### src/rtl/decode_pkg.sv
// Shared encodings and the control-bundle type for the decode stage.
package decode_pkg;

    // Primary opcodes (instr[31:26])
    localparam logic [5:0] OP_RTYPE = 6'b000000;
    localparam logic [5:0] OP_BLTZ  = 6'b000001;
    localparam logic [5:0] OP_J     = 6'b000010;
    localparam logic [5:0] OP_JAL   = 6'b000011;
    localparam logic [5:0] OP_BEQ   = 6'b000100;
    localparam logic [5:0] OP_ADDIU = 6'b001001;
    localparam logic [5:0] OP_ORI   = 6'b001101;
    localparam logic [5:0] OP_LUI   = 6'b001111;
    localparam logic [5:0] OP_LW    = 6'b100011;
    localparam logic [5:0] OP_SW    = 6'b101011;

    // R-type function codes (instr[5:0])
    localparam logic [5:0] F_ADDU  = 6'b100001;
    localparam logic [5:0] F_SUBU  = 6'b100011;
    localparam logic [5:0] F_AND   = 6'b100100;
    localparam logic [5:0] F_OR    = 6'b100101;
    localparam logic [5:0] F_SLTU  = 6'b101011;
    localparam logic [5:0] F_MULTU = 6'b011001;
    localparam logic [5:0] F_MFHI  = 6'b010000;
    localparam logic [5:0] F_MFLO  = 6'b010010;

    // ALU control encodings
    localparam logic [2:0] ALU_AND   = 3'b000;
    localparam logic [2:0] ALU_OR    = 3'b001;
    localparam logic [2:0] ALU_ADD   = 3'b010;
    localparam logic [2:0] ALU_MULTU = 3'b011;
    localparam logic [2:0] ALU_MFHI  = 3'b100;
    localparam logic [2:0] ALU_MFLO  = 3'b101;
    localparam logic [2:0] ALU_SUB   = 3'b110;
    localparam logic [2:0] ALU_SLTU  = 3'b111;

    // Branch types, resolved later in EX
    localparam logic [1:0] BR_NONE = 2'b00;
    localparam logic [1:0] BR_BEQ  = 2'b01;
    localparam logic [1:0] BR_BLTZ = 2'b10;

    typedef struct packed {
        logic       memtoreg;
        logic       memwrite;
        logic       alusrcbimm;
        logic       regwrite;
        logic       dojump;
        logic       dojal;
        logic       orimm;
        logic       lui;
        logic [1:0] branch_type;
        logic [4:0] destreg;
        logic [2:0] alucontrol;
        logic       illegal;
    } ctrl_t;

    // True for operations that touch the HI/LO pair.
    function automatic logic uses_hilo(input logic [2:0] alu);
        return (alu == ALU_MULTU) || (alu == ALU_MFHI) || (alu == ALU_MFLO);
    endfunction

endpackage

### src/rtl/decode_stage_if.sv
// IF -> decode -> EX handshake plus the registered control bundle.
interface decode_stage_if;
    logic        in_valid;
    logic        in_ready;
    logic [31:0] instr;
    logic        flush;
    logic        out_valid;
    logic        out_ready;
    logic        memtoreg;
    logic        memwrite;
    logic        alusrcbimm;
    logic        regwrite;
    logic        dojump;
    logic        dojal;
    logic        orimm;
    logic        lui;
    logic [1:0]  branch_type;
    logic [4:0]  destreg;
    logic [2:0]  alucontrol;
    logic        illegal;
    logic        mult_busy;

    // Surrounding pipeline (IF producer / EX consumer)
    modport master (
        output in_valid, instr, flush, out_ready,
        input  in_ready, out_valid, memtoreg, memwrite, alusrcbimm, regwrite,
               dojump, dojal, orimm, lui, branch_type, destreg, alucontrol,
               illegal, mult_busy
    );

    // Decode stage
    modport slave (
        input  in_valid, instr, flush, out_ready,
        output in_ready, out_valid, memtoreg, memwrite, alusrcbimm, regwrite,
               dojump, dojal, orimm, lui, branch_type, destreg, alucontrol,
               illegal, mult_busy
    );
endinterface

### src/rtl/decode_logic.sv
// Combinational MIPS-subset decoder: instruction fields -> control bundle.
// Unsupported encodings yield an all-zero bundle with only illegal set.
module decode_logic
    import decode_pkg::*;
#(
    parameter bit HAS_JAL     = 1'b1,
    parameter bit HAS_LUI_ORI = 1'b1
) (
    input  logic [5:0] opcode,
    input  logic [4:0] rt,
    input  logic [4:0] rd,
    input  logic [5:0] funct,
    output ctrl_t      ctrl
);

    logic bad;

    // Decode opcode/funct; an illegal result overrides everything else.
    always_comb begin
        ctrl = '0;
        bad  = 1'b0;
        case (opcode)
            OP_RTYPE: begin
                ctrl.regwrite = 1'b1;
                ctrl.destreg  = rd;
                case (funct)
                    F_ADDU:  ctrl.alucontrol = ALU_ADD;
                    F_SUBU:  ctrl.alucontrol = ALU_SUB;
                    F_AND:   ctrl.alucontrol = ALU_AND;
                    F_OR:    ctrl.alucontrol = ALU_OR;
                    F_SLTU:  ctrl.alucontrol = ALU_SLTU;
                    F_MULTU: ctrl.alucontrol = ALU_MULTU;
                    F_MFHI:  ctrl.alucontrol = ALU_MFHI;
                    F_MFLO:  ctrl.alucontrol = ALU_MFLO;
                    default: bad = 1'b1;
                endcase
            end
            OP_LW: begin
                ctrl.regwrite   = 1'b1;
                ctrl.memtoreg   = 1'b1;
                ctrl.alusrcbimm = 1'b1;
                ctrl.alucontrol = ALU_ADD;
                ctrl.destreg    = rt;
            end
            OP_SW: begin
                ctrl.memwrite   = 1'b1;
                ctrl.alusrcbimm = 1'b1;
                ctrl.alucontrol = ALU_ADD;
            end
            OP_BEQ: begin
                ctrl.branch_type = BR_BEQ;
                ctrl.alucontrol  = ALU_SUB;
            end
            OP_BLTZ: begin
                ctrl.branch_type = BR_BLTZ;
                ctrl.alucontrol  = ALU_SLTU;
            end
            OP_ADDIU: begin
                ctrl.regwrite   = 1'b1;
                ctrl.alusrcbimm = 1'b1;
                ctrl.alucontrol = ALU_ADD;
                ctrl.destreg    = rt;
            end
            OP_ORI: begin
                if (HAS_LUI_ORI) begin
                    ctrl.regwrite   = 1'b1;
                    ctrl.alusrcbimm = 1'b1;
                    ctrl.orimm      = 1'b1;
                    ctrl.alucontrol = ALU_OR;
                    ctrl.destreg    = rt;
                end else begin
                    bad = 1'b1;
                end
            end
            OP_LUI: begin
                if (HAS_LUI_ORI) begin
                    ctrl.regwrite   = 1'b1;
                    ctrl.alusrcbimm = 1'b1;
                    ctrl.lui        = 1'b1;
                    ctrl.alucontrol = ALU_OR;
                    ctrl.destreg    = rt;
                end else begin
                    bad = 1'b1;
                end
            end
            OP_J: begin
                ctrl.dojump = 1'b1;
            end
            OP_JAL: begin
                if (HAS_JAL) begin
                    ctrl.dojal    = 1'b1;
                    ctrl.dojump   = 1'b1;
                    ctrl.regwrite = 1'b1;
                    ctrl.destreg  = 5'd31;
                end else begin
                    bad = 1'b1;
                end
            end
            default: bad = 1'b1;
        endcase
        if (bad) begin
            ctrl         = '0;
            ctrl.illegal = 1'b1;
        end
    end

endmodule

### src/rtl/decode_stage.sv
// Registered decode stage: one-entry valid/ready output register, HI/LO
// multiply scoreboard that stalls multu/mfhi/mflo, and EX flush.
module decode_stage
    import decode_pkg::*;
#(
    parameter int MULT_LAT    = 4,     // must be >= 1
    parameter bit HAS_JAL     = 1'b1,
    parameter bit HAS_LUI_ORI = 1'b1
) (
    input  logic         clk,
    input  logic         reset,
    decode_stage_if.slave bus
);

    localparam int             CW     = $clog2(MULT_LAT + 1);
    localparam logic [CW-1:0]  LAT_LD = CW'(MULT_LAT);

    ctrl_t          dec_p0;
    ctrl_t          ctrl_p1;
    logic           vld_p1;
    logic [CW-1:0]  mult_cnt;
    logic           busy;
    logic           hazard;
    logic           accept;
    logic           ex_take;
    logic           unused_instr_bits;

    // rs and shamt are not needed to form the control bundle.
    assign unused_instr_bits = ^{bus.instr[25:21], bus.instr[10:6]};

    // ---- p0: combinational decode of the presented instruction ----
    decode_logic #(
        .HAS_JAL     (HAS_JAL),
        .HAS_LUI_ORI (HAS_LUI_ORI)
    ) u_decode_logic (
        .opcode (bus.instr[31:26]),
        .rt     (bus.instr[20:16]),
        .rd     (bus.instr[15:11]),
        .funct  (bus.instr[5:0]),
        .ctrl   (dec_p0)
    );

    // HI/LO is busy while the multiplier runs or a multu is waiting to leave.
    assign busy    = (mult_cnt != '0) || (vld_p1 && (ctrl_p1.alucontrol == ALU_MULTU));
    assign hazard  = bus.in_valid && uses_hilo(dec_p0.alucontrol) && busy;
    assign bus.in_ready = reset && !bus.flush && !hazard && (!vld_p1 || bus.out_ready);
    assign accept  = bus.in_valid && bus.in_ready;
    assign ex_take = vld_p1 && bus.out_ready && !bus.flush;

    // ---- p1: output register; capture, or retire/kill the held bundle ----
    always_ff @(posedge clk) begin
        if (!reset) begin
            vld_p1  <= 1'b0;
            ctrl_p1 <= '0;
        end else if (accept) begin
            vld_p1  <= 1'b1;
            ctrl_p1 <= dec_p0;
        end else if (bus.out_ready || bus.flush) begin
            vld_p1  <= 1'b0;
        end
    end

    // Scoreboard counter: reload when a multu enters EX, else run down to zero.
    always_ff @(posedge clk) begin
        if (!reset) begin
            mult_cnt <= '0;
        end else if (ex_take && (ctrl_p1.alucontrol == ALU_MULTU)) begin
            mult_cnt <= LAT_LD;
        end else if (mult_cnt != '0) begin
            mult_cnt <= mult_cnt - CW'(1);
        end
    end

    assign bus.out_valid   = vld_p1;
    assign bus.memtoreg    = ctrl_p1.memtoreg;
    assign bus.memwrite    = ctrl_p1.memwrite;
    assign bus.alusrcbimm  = ctrl_p1.alusrcbimm;
    assign bus.regwrite    = ctrl_p1.regwrite;
    assign bus.dojump      = ctrl_p1.dojump;
    assign bus.dojal       = ctrl_p1.dojal;
    assign bus.orimm       = ctrl_p1.orimm;
    assign bus.lui         = ctrl_p1.lui;
    assign bus.branch_type = ctrl_p1.branch_type;
    assign bus.destreg     = ctrl_p1.destreg;
    assign bus.alucontrol  = ctrl_p1.alucontrol;
    assign bus.illegal     = ctrl_p1.illegal;
    assign bus.mult_busy   = busy;

endmodule

### src/flat_wrapper.sv
// flat-port wrapper written by rule: the top's interface ports become plain ports
module decode_stage_flat import decode_pkg::*;
#(
    parameter int MULT_LAT    = 4,                    
    parameter bit HAS_JAL     = 1'b1,
    parameter bit HAS_LUI_ORI = 1'b1
)
  (clk, reset, bus_in_valid, bus_instr, bus_flush, bus_out_ready, bus_in_ready, bus_out_valid, bus_memtoreg, bus_memwrite, bus_alusrcbimm, bus_regwrite, bus_dojump, bus_dojal, bus_orimm, bus_lui, bus_branch_type, bus_destreg, bus_alucontrol, bus_illegal, bus_mult_busy);
  decode_stage_if bus_i ();
  input  logic clk;
  input  logic reset;
  input wire logic [$bits(bus_i.in_valid)-1:0] bus_in_valid;
  input wire logic [$bits(bus_i.instr)-1:0] bus_instr;
  input wire logic [$bits(bus_i.flush)-1:0] bus_flush;
  input wire logic [$bits(bus_i.out_ready)-1:0] bus_out_ready;
  output wire logic [$bits(bus_i.in_ready)-1:0] bus_in_ready;
  output wire logic [$bits(bus_i.out_valid)-1:0] bus_out_valid;
  output wire logic [$bits(bus_i.memtoreg)-1:0] bus_memtoreg;
  output wire logic [$bits(bus_i.memwrite)-1:0] bus_memwrite;
  output wire logic [$bits(bus_i.alusrcbimm)-1:0] bus_alusrcbimm;
  output wire logic [$bits(bus_i.regwrite)-1:0] bus_regwrite;
  output wire logic [$bits(bus_i.dojump)-1:0] bus_dojump;
  output wire logic [$bits(bus_i.dojal)-1:0] bus_dojal;
  output wire logic [$bits(bus_i.orimm)-1:0] bus_orimm;
  output wire logic [$bits(bus_i.lui)-1:0] bus_lui;
  output wire logic [$bits(bus_i.branch_type)-1:0] bus_branch_type;
  output wire logic [$bits(bus_i.destreg)-1:0] bus_destreg;
  output wire logic [$bits(bus_i.alucontrol)-1:0] bus_alucontrol;
  output wire logic [$bits(bus_i.illegal)-1:0] bus_illegal;
  output wire logic [$bits(bus_i.mult_busy)-1:0] bus_mult_busy;
  assign bus_i.in_valid = bus_in_valid;
  assign bus_i.instr = bus_instr;
  assign bus_i.flush = bus_flush;
  assign bus_i.out_ready = bus_out_ready;
  assign bus_in_ready = bus_i.in_ready;
  assign bus_out_valid = bus_i.out_valid;
  assign bus_memtoreg = bus_i.memtoreg;
  assign bus_memwrite = bus_i.memwrite;
  assign bus_alusrcbimm = bus_i.alusrcbimm;
  assign bus_regwrite = bus_i.regwrite;
  assign bus_dojump = bus_i.dojump;
  assign bus_dojal = bus_i.dojal;
  assign bus_orimm = bus_i.orimm;
  assign bus_lui = bus_i.lui;
  assign bus_branch_type = bus_i.branch_type;
  assign bus_destreg = bus_i.destreg;
  assign bus_alucontrol = bus_i.alucontrol;
  assign bus_illegal = bus_i.illegal;
  assign bus_mult_busy = bus_i.mult_busy;
  decode_stage #(.MULT_LAT(MULT_LAT), .HAS_JAL(HAS_JAL), .HAS_LUI_ORI(HAS_LUI_ORI)) u_core (.clk(clk), .reset(reset), .bus(bus_i));
endmodule
### config.mk
export PLATFORM = ihp-sg13g2
export DESIGN_NAME = decode_stage_flat
export DESIGN_NICKNAME = d
export VERILOG_FILES = /design/src/rtl/decode_pkg.sv /design/src/rtl/decode_stage_if.sv /design/src/rtl/decode_logic.sv /design/src/rtl/decode_stage.sv /design/src/flat_wrapper.sv
export SDC_FILE = /design/constraint.sdc
export NUM_CORES = 1
export LEC_CHECK = 0
export BUFFER_PORTS_ARGS = -buffer_cell sg13g2_buf_4
export CAP_MARGIN = 20
export CORE_MARGIN = 25
export CORE_UTILIZATION = 52
export DETAILED_ROUTE_END_ITERATION = 8
export PLACE_DENSITY = 0.84
export SLEW_MARGIN = 20
export SYNTH_ARGS = -nofsm -noshare
export SYNTH_HDL_FRONTEND = slang
export SYNTH_SLANG_ARGS = --single-unit
### constraint.sdc
create_clock -name clk -period 1.8 [get_ports clk]
set_input_delay 0.36 -clock clk [delete_from_list [all_inputs] [get_ports clk]]
set_output_delay 0.36 -clock clk [all_outputs]
set_load 0.03 [all_outputs]
# ---- After elaboration in Yosys (flattened, before gate mapping)
# Index checks and enable logic that the tools add are counted.
dict set report op_classes {
  add_sub_neg 1
  eq_ne 21
  mux 19
  n_bitwise 1
  n_reduce_logical 31
}
# cell n
set ops {}
lappend ops {{$eq 6x6->1 const B} 7}
lappend ops {{$pmux 3 s7} 1}
lappend ops {{$mux 19} 1}
lappend ops {{$eq 6x4->1 const B} 3}
lappend ops {{$eq 6x5->1 const B} 3}
lappend ops {{$pmux 3 s5} 1}
lappend ops {{$pmux 5 s3} 1}
lappend ops {{$eq 6x2->1 const B} 2}
lappend ops {{$mux 1} 11}
lappend ops {{$logic_and 1x1->1} 10}
lappend ops {{$reduce_or 9->1} 1}
lappend ops {{$reduce_or 8->1} 1}
lappend ops {{$eq 3x2->1 const B} 2}
lappend ops {{$eq 3x3->1 const B} 2}
lappend ops {{$eq 6x1->1 const B} 1}
lappend ops {{$eq 6x3->1 const B} 1}
lappend ops {{$logic_not 6->1} 1}
lappend ops {{$mux 3} 2}
lappend ops {{$reduce_or 2->1} 3}
lappend ops {{$reduce_or 6->1} 1}
lappend ops {{$logic_or 1x1->1} 5}
lappend ops {{$reduce_or 5->1} 1}
lappend ops {{$pmux 2 s2} 1}
lappend ops {{$reduce_bool 2->1} 2}
lappend ops {{7 further kinds} 9}
dict set report word_totals {
  regBits 23
  input_bits 37
}

# ---- Logic depth before layout (Yosys ltp)
dict set report logic_depth {
  ltp_word 15
  depth_mapped 8
  mapped_depth_nobuf 6
}

# ---- Hierarchy
# From an unflattened synthesis, not the netlist that was laid out.
dict set report unflattened {
  cells_unflattened 197
  hier_area_um2 3038.8
}
# mod n_inst cells_per_inst area_each_um2
set by_module_without_submodules {}
lappend by_module_without_submodules {decode_stage 1 114 2148.2}
lappend by_module_without_submodules {decode_logic 1 83 890.6}

# ---- Least setup slack after synthesis
# No wires, ideal clock.
dict set report synth_path {
  kind {input port to output port}
  start {input bus_instr[28]}
  end {output bus_in_ready}
  t_arrival_ns 1.283
  required_time_ns 1.440
  path_slack_ns 0.157
  path_stages 7
  path_cell_list {buf_8 -> nor4_2 -> nand2_2 -> nor3_2 -> or3_2 -> a21oi_1 -> nor2b_1}
}
dict set report synth_between {
  elab_chain_len 12
  word_cells_on_any_way 26
}
# element line
set synth_lines {}
lappend synth_lines {{start, declared} flat_wrapper.sv:13} ;# input wire logic [$bits(bus_i.instr)-1:0] bus_instr;
lappend synth_lines {{$eq 6x2->1 (tied with other cells)} decode_logic.sv:22} ;# case (opcode)
lappend synth_lines {{$reduce_or 9->1 (no source line) (tied with other cells)} n/a}
lappend synth_lines {{$pmux 1 s2 or $pmux 3 s5 (tied branches)} decode_logic.sv:22}
lappend synth_lines {{$mux 19 (*)} decode_logic.sv:101} ;# if (bad) begin
lappend synth_lines {{$eq 3x2->1 or $eq 3x3->1 (tied branches)} decode_pkg.sv:58} ;# return (alu == ALU_MULTU) || (alu == ALU_MFHI) || (alu == ALU_MFLO);
lappend synth_lines {{$logic_or 1x1->1} decode_pkg.sv:58}
lappend synth_lines {{$logic_or 1x1->1 (*)} decode_pkg.sv:58}
lappend synth_lines {{$logic_and 1x1->1 (*) (2 in series)} decode_stage.sv:45} ;# assign hazard = bus.in_valid && uses_hilo(dec_p0.alucontrol) && busy;
lappend synth_lines {{$logic_not 1->1 (*)} decode_stage.sv:46} ;# assign bus.in_ready = reset && !bus.flush && !hazard && (!vld_p1 || bus.out_ready);
lappend synth_lines {{$logic_and 1x1->1 (*) (2 in series)} decode_stage.sv:46}
lappend synth_lines {{end, declared} flat_wrapper.sv:16} ;# output wire logic [$bits(bus_i.in_ready)-1:0] bus_in_ready;
# Every way passes the cells marked *; elsewhere a longest branch is shown, timed or not.

# ---- Worst setup path after layout
dict set report layout_path {
  start {input bus_instr[5]}
  end {output bus_in_ready}
}
dict set report layout_between {
  elab_chain_len 13
  word_cells_on_any_way 24
}
# element line
set layout_lines {}
lappend layout_lines {{$eq 6x5->1 or $eq 6x6->1 (tied branches)} decode_logic.sv:26} ;# case (funct)
lappend layout_lines {{$reduce_or 8->1 (no source line)} n/a}
lappend layout_lines {{$mux 1} decode_logic.sv:26}
lappend layout_lines {{$pmux 1 s2} decode_logic.sv:22}
lappend layout_lines {{$mux 19 (*)} decode_logic.sv:101}
lappend layout_lines {{$eq 3x2->1 or $eq 3x3->1 (tied branches)} decode_pkg.sv:58}
lappend layout_lines {{$logic_or 1x1->1} decode_pkg.sv:58}
lappend layout_lines {{$logic_or 1x1->1 (*)} decode_pkg.sv:58}
lappend layout_lines {{$logic_and 1x1->1 (*) (2 in series)} decode_stage.sv:45}
lappend layout_lines {{$logic_not 1->1 (*)} decode_stage.sv:46}
lappend layout_lines {{$logic_and 1x1->1 (*) (2 in series)} decode_stage.sv:46}
# Marked as above.

==> summary.txt <==
Outcome
  – Outcome: finished clean

Critical path
  – Worst path buffer plus inverter count: 2
  – Kind of critical path: primary input to primary output
  – Critical path's top delay family: simple AND/OR/NAND/NOR gates
  – Worst Setup Start Kind: primary input
  – Slowest stage cell, crit path: or3_2
  – Critical Path End Type: primary output
  – Crit path depth: 8
  – Worst-path cell chain: buf_4 > nor2b_1 > mux2_2 > nand4_1 > or3_2 > a21oi_1 > nor2b_1 > buf_4
  – Crit path max fanout: 4
  – Reg2reg path depth: 8
  – Worst reg2reg path startpoint: u_core.bus.alucontrol[2]
  – CP max stage delay: 0.21 ns
  – Worst EP required: 1.44 ns
  – Worst EP arrival: 1.35 ns
  – Critical path startpoint: bus_instr[5]

CTS
  – Htree depth: 2
  – Post-cts resize count: 0
  – CTS tree: built
  – Clock buffer depth: 2
  – Clk root buf: buf_4
  – Reg clk slew, reported paths: 0.04 ns
  – CTS sink cnt: 23
  – Post-CTS Setup Repair Bufs: 0
  – Hold buffers post-CTS: 0
  – Worst-Skew Late Latency: 0.19 ns
  – Num CTS Buffers: 5

STA
  – Max-fanout violation count: 0
  – Slew margin rel.: 90.63%
  – Max-slew violations: 0
  – Period minus WS final: 1.709 ns
  – Achievable clock frequency: 585.1 MHz
  – Final worst-path cycle share: 94.95%
  – Worst Clk Skew: 0.006273 ns
  – Worst slew pin tran: 0.2350 ns
  – Fin. Hold Viols: 0
  – Unrepaired setup endpoints after global routing: false
  – Setup TNS: 0 ns
  – Final Setup Violations: 0

Floorplanning
  – # IOs: 59
  – Starting Density: 54.39%
  – Die X: 124.3 um
  – Core area: 5274 um^2
  – # Taps: 0
  – Die span in y: 124.3 um
  – # rows: 19
  – Die area: 15440 um^2

Routing
  – DRC Markers: 0
  – Wirelength per Cell: 22.12 um
  – Drt total wl: 5795 um
  – DRT antenna net count: 0
  – DR pass1 iterations: 4
  – DR vias: 1435
  – Via density: 5.477
  – Initial DRC count: 54

Min path
  – Hold path depth: 1
  – Worst hold start: u_core.mult_cnt[0]
  – Hold crit path type: flop to flop

Layout
  – Seq. cell area: 1127 um^2
  – P&R area growth vs syn: 33.52%
  – Commonest non-fill, non-tap cell in the layout: buf_4
  – Layout cell share with drive strength beyond 1: 24.05%
  – Fin area: 3830 um^2
  – Footprint of the multi-input gates: 1598 um^2
  – Most frequent cells in the layout: buf_4 (55), and2_1 (26), dfrbpq_1 (23), tiehi (23), mux2_1 (20)
  – Ant diodes: 0
  – Fillers: 266
  – Post-layout net count: 300

Power and ir drop
  – Pwr/cell area: 271.1 nW/um^2
  – Worst vdd ir: 3.065 mV
  – Leak: 112.5 nW

GRT
  – Vias in the first global route: 1527
  – Pin count of the biggest net entering global routing: 9
  – GR Overflow Total: 0
  – All-layer global routing usage: 5.373%
  – Initial antenna violation count: 0
  – First-pass GRT wire length: 9468 um

Job
  – Max_cap viols: 0

Synth
  – YS warnings: 1
  – Yosys reg bits: 23
  – Synthesized area: 2869 um^2
  – Post-Syn Instances: 180
  – Post-synthesis sequential area ratio: 39.28%
  – Synth unique cells: 35
  – Mean Syn Cell Area: 15.94 um^2

Placed design
  – Dpl hpwl: 4802 um
  – Placed inst area: 3752 um^2
  – PortBufs: 48
  – GP Congestion: 0.5113
-- cells by family after synthesis --
group	Yosys count	synth area share [%]
xor+xnor	2	1.012
simple gates	94	31.44
buf+inv	14	4.744
flops	23	39.28
mux	22	14.04
compound gates	24	9.233
other cells	1	0.2530
-- worst reg2reg max path: stages, from the launching register on --
cell,delay (ns)
dfrbpq_1,0.20
nand2b_1,0.11
o21ai_1,0.21
nand2_1,0.09
or4_1,0.21
nand4_1,0.07
buf_8,0.10
buf_4,0.12
mux2_1,0.17
-- cell usage after synthesis, drive strengths merged --
master / number / area (um^2)
or2: 3 / 29.03
buf: 7 / 97.98
xor2: 1 / 14.52
a22oi: 1 / 10.85
mux2: 22 / 402.8
nand3b: 2 / 25.40
o21ai: 5 / 45.36
nor3: 8 / 79.83
a21o: 2 / 25.40
nand3: 3 / 27.22
nand2: 8 / 61.69
nor4: 3 / 43.55
and4: 1 / 14.52
or3: 3 / 39.92
tiehi: 1 / 7.258
and3: 2 / 25.40
nand2b: 9 / 81.65
a21oi: 9 / 81.65
or4: 2 / 29.03
xnor2: 1 / 14.52
inv: 7 / 38.10
nand4: 3 / 32.66
a221oi: 7 / 101.6
nor2b: 13 / 117.9
and2: 26 / 235.9
nor2: 8 / 58.06
dfrbpq: 23 / 1127
-- metrics by stage --
| stage | utilization, % | total power, mW | instances | setup slack [ns] | hold WS (ns) |
|---|---|---|---|---|---|
| CTS | 72.62 | 1.042 | 262 | 0.08049 | 0.3227 |
| global placement | 71.14 | 0.8320 | 256 | 0.1027 | 0.2994 |
| global route | 72.62 | 1.073 | 262 | 0.007505 | 0.3484 |
| finish | 72.62 | 1.038 | 262 | 0.09084 | 0.3158 |
| detailed placement | 71.14 | 0.8330 | 256 | 0.08072 | 0.3101 |
| floorplan | - | 0.7774 | 202 | 0.1569 | 0.2789 |
-- power by group --
| part | internal, mW | switching [mW] | total [mW] |
|---|---|---|---|
| Combinational | 0.0699 | 0.0595 | 0.129 |
| Sequential | 0.694 | 0.00141 | 0.696 |
| Clock | 0.104 | 0.109 | 0.213 |
| Total | 0.868 | 0.170 | 1.04 |
-- flip-flops by register name, summed over array words and instances (netlist names), 2 cells and up --
name / count
u_core.bus.branch_type: 2
u_core.mult_cnt: 3
u_core.bus.destreg: 5
u_core.bus.alucontrol: 3
-- final cells by class --
type / count / area share, %
Clock buffer: 5 / 1.895
Timing Repair Buffer: 61 / 21.46
Multi-Input combinational cell: 142 / 41.73
Clock inverter: 1 / 0.1421
Inverter: 7 / 0.9948
Sequential cell: 23 / 29.42
Tie cell: 23 / 4.358
-- final timing paths --
check	endpoint	slack, ns
worst max register to register	u_core.bus.destreg[1]	0.41
worst min-delay path	u_core.mult_cnt[0]	0.32
worst min register to register	u_core.mult_cnt[0]	0.32
worst max-delay path	bus_in_ready	0.09
-- routing by layer --
layer	part of all wire, %	vias to the layer above	wire [um]	GRT usage, %
Metal5	0	-	0	0
Metal4	1.3	0	73	0
Metal3	43	21	2484	8.005
Metal2	56	625	3238	14.21
Metal1	-	789	-	-
Power figures use the tool's default switching activity.
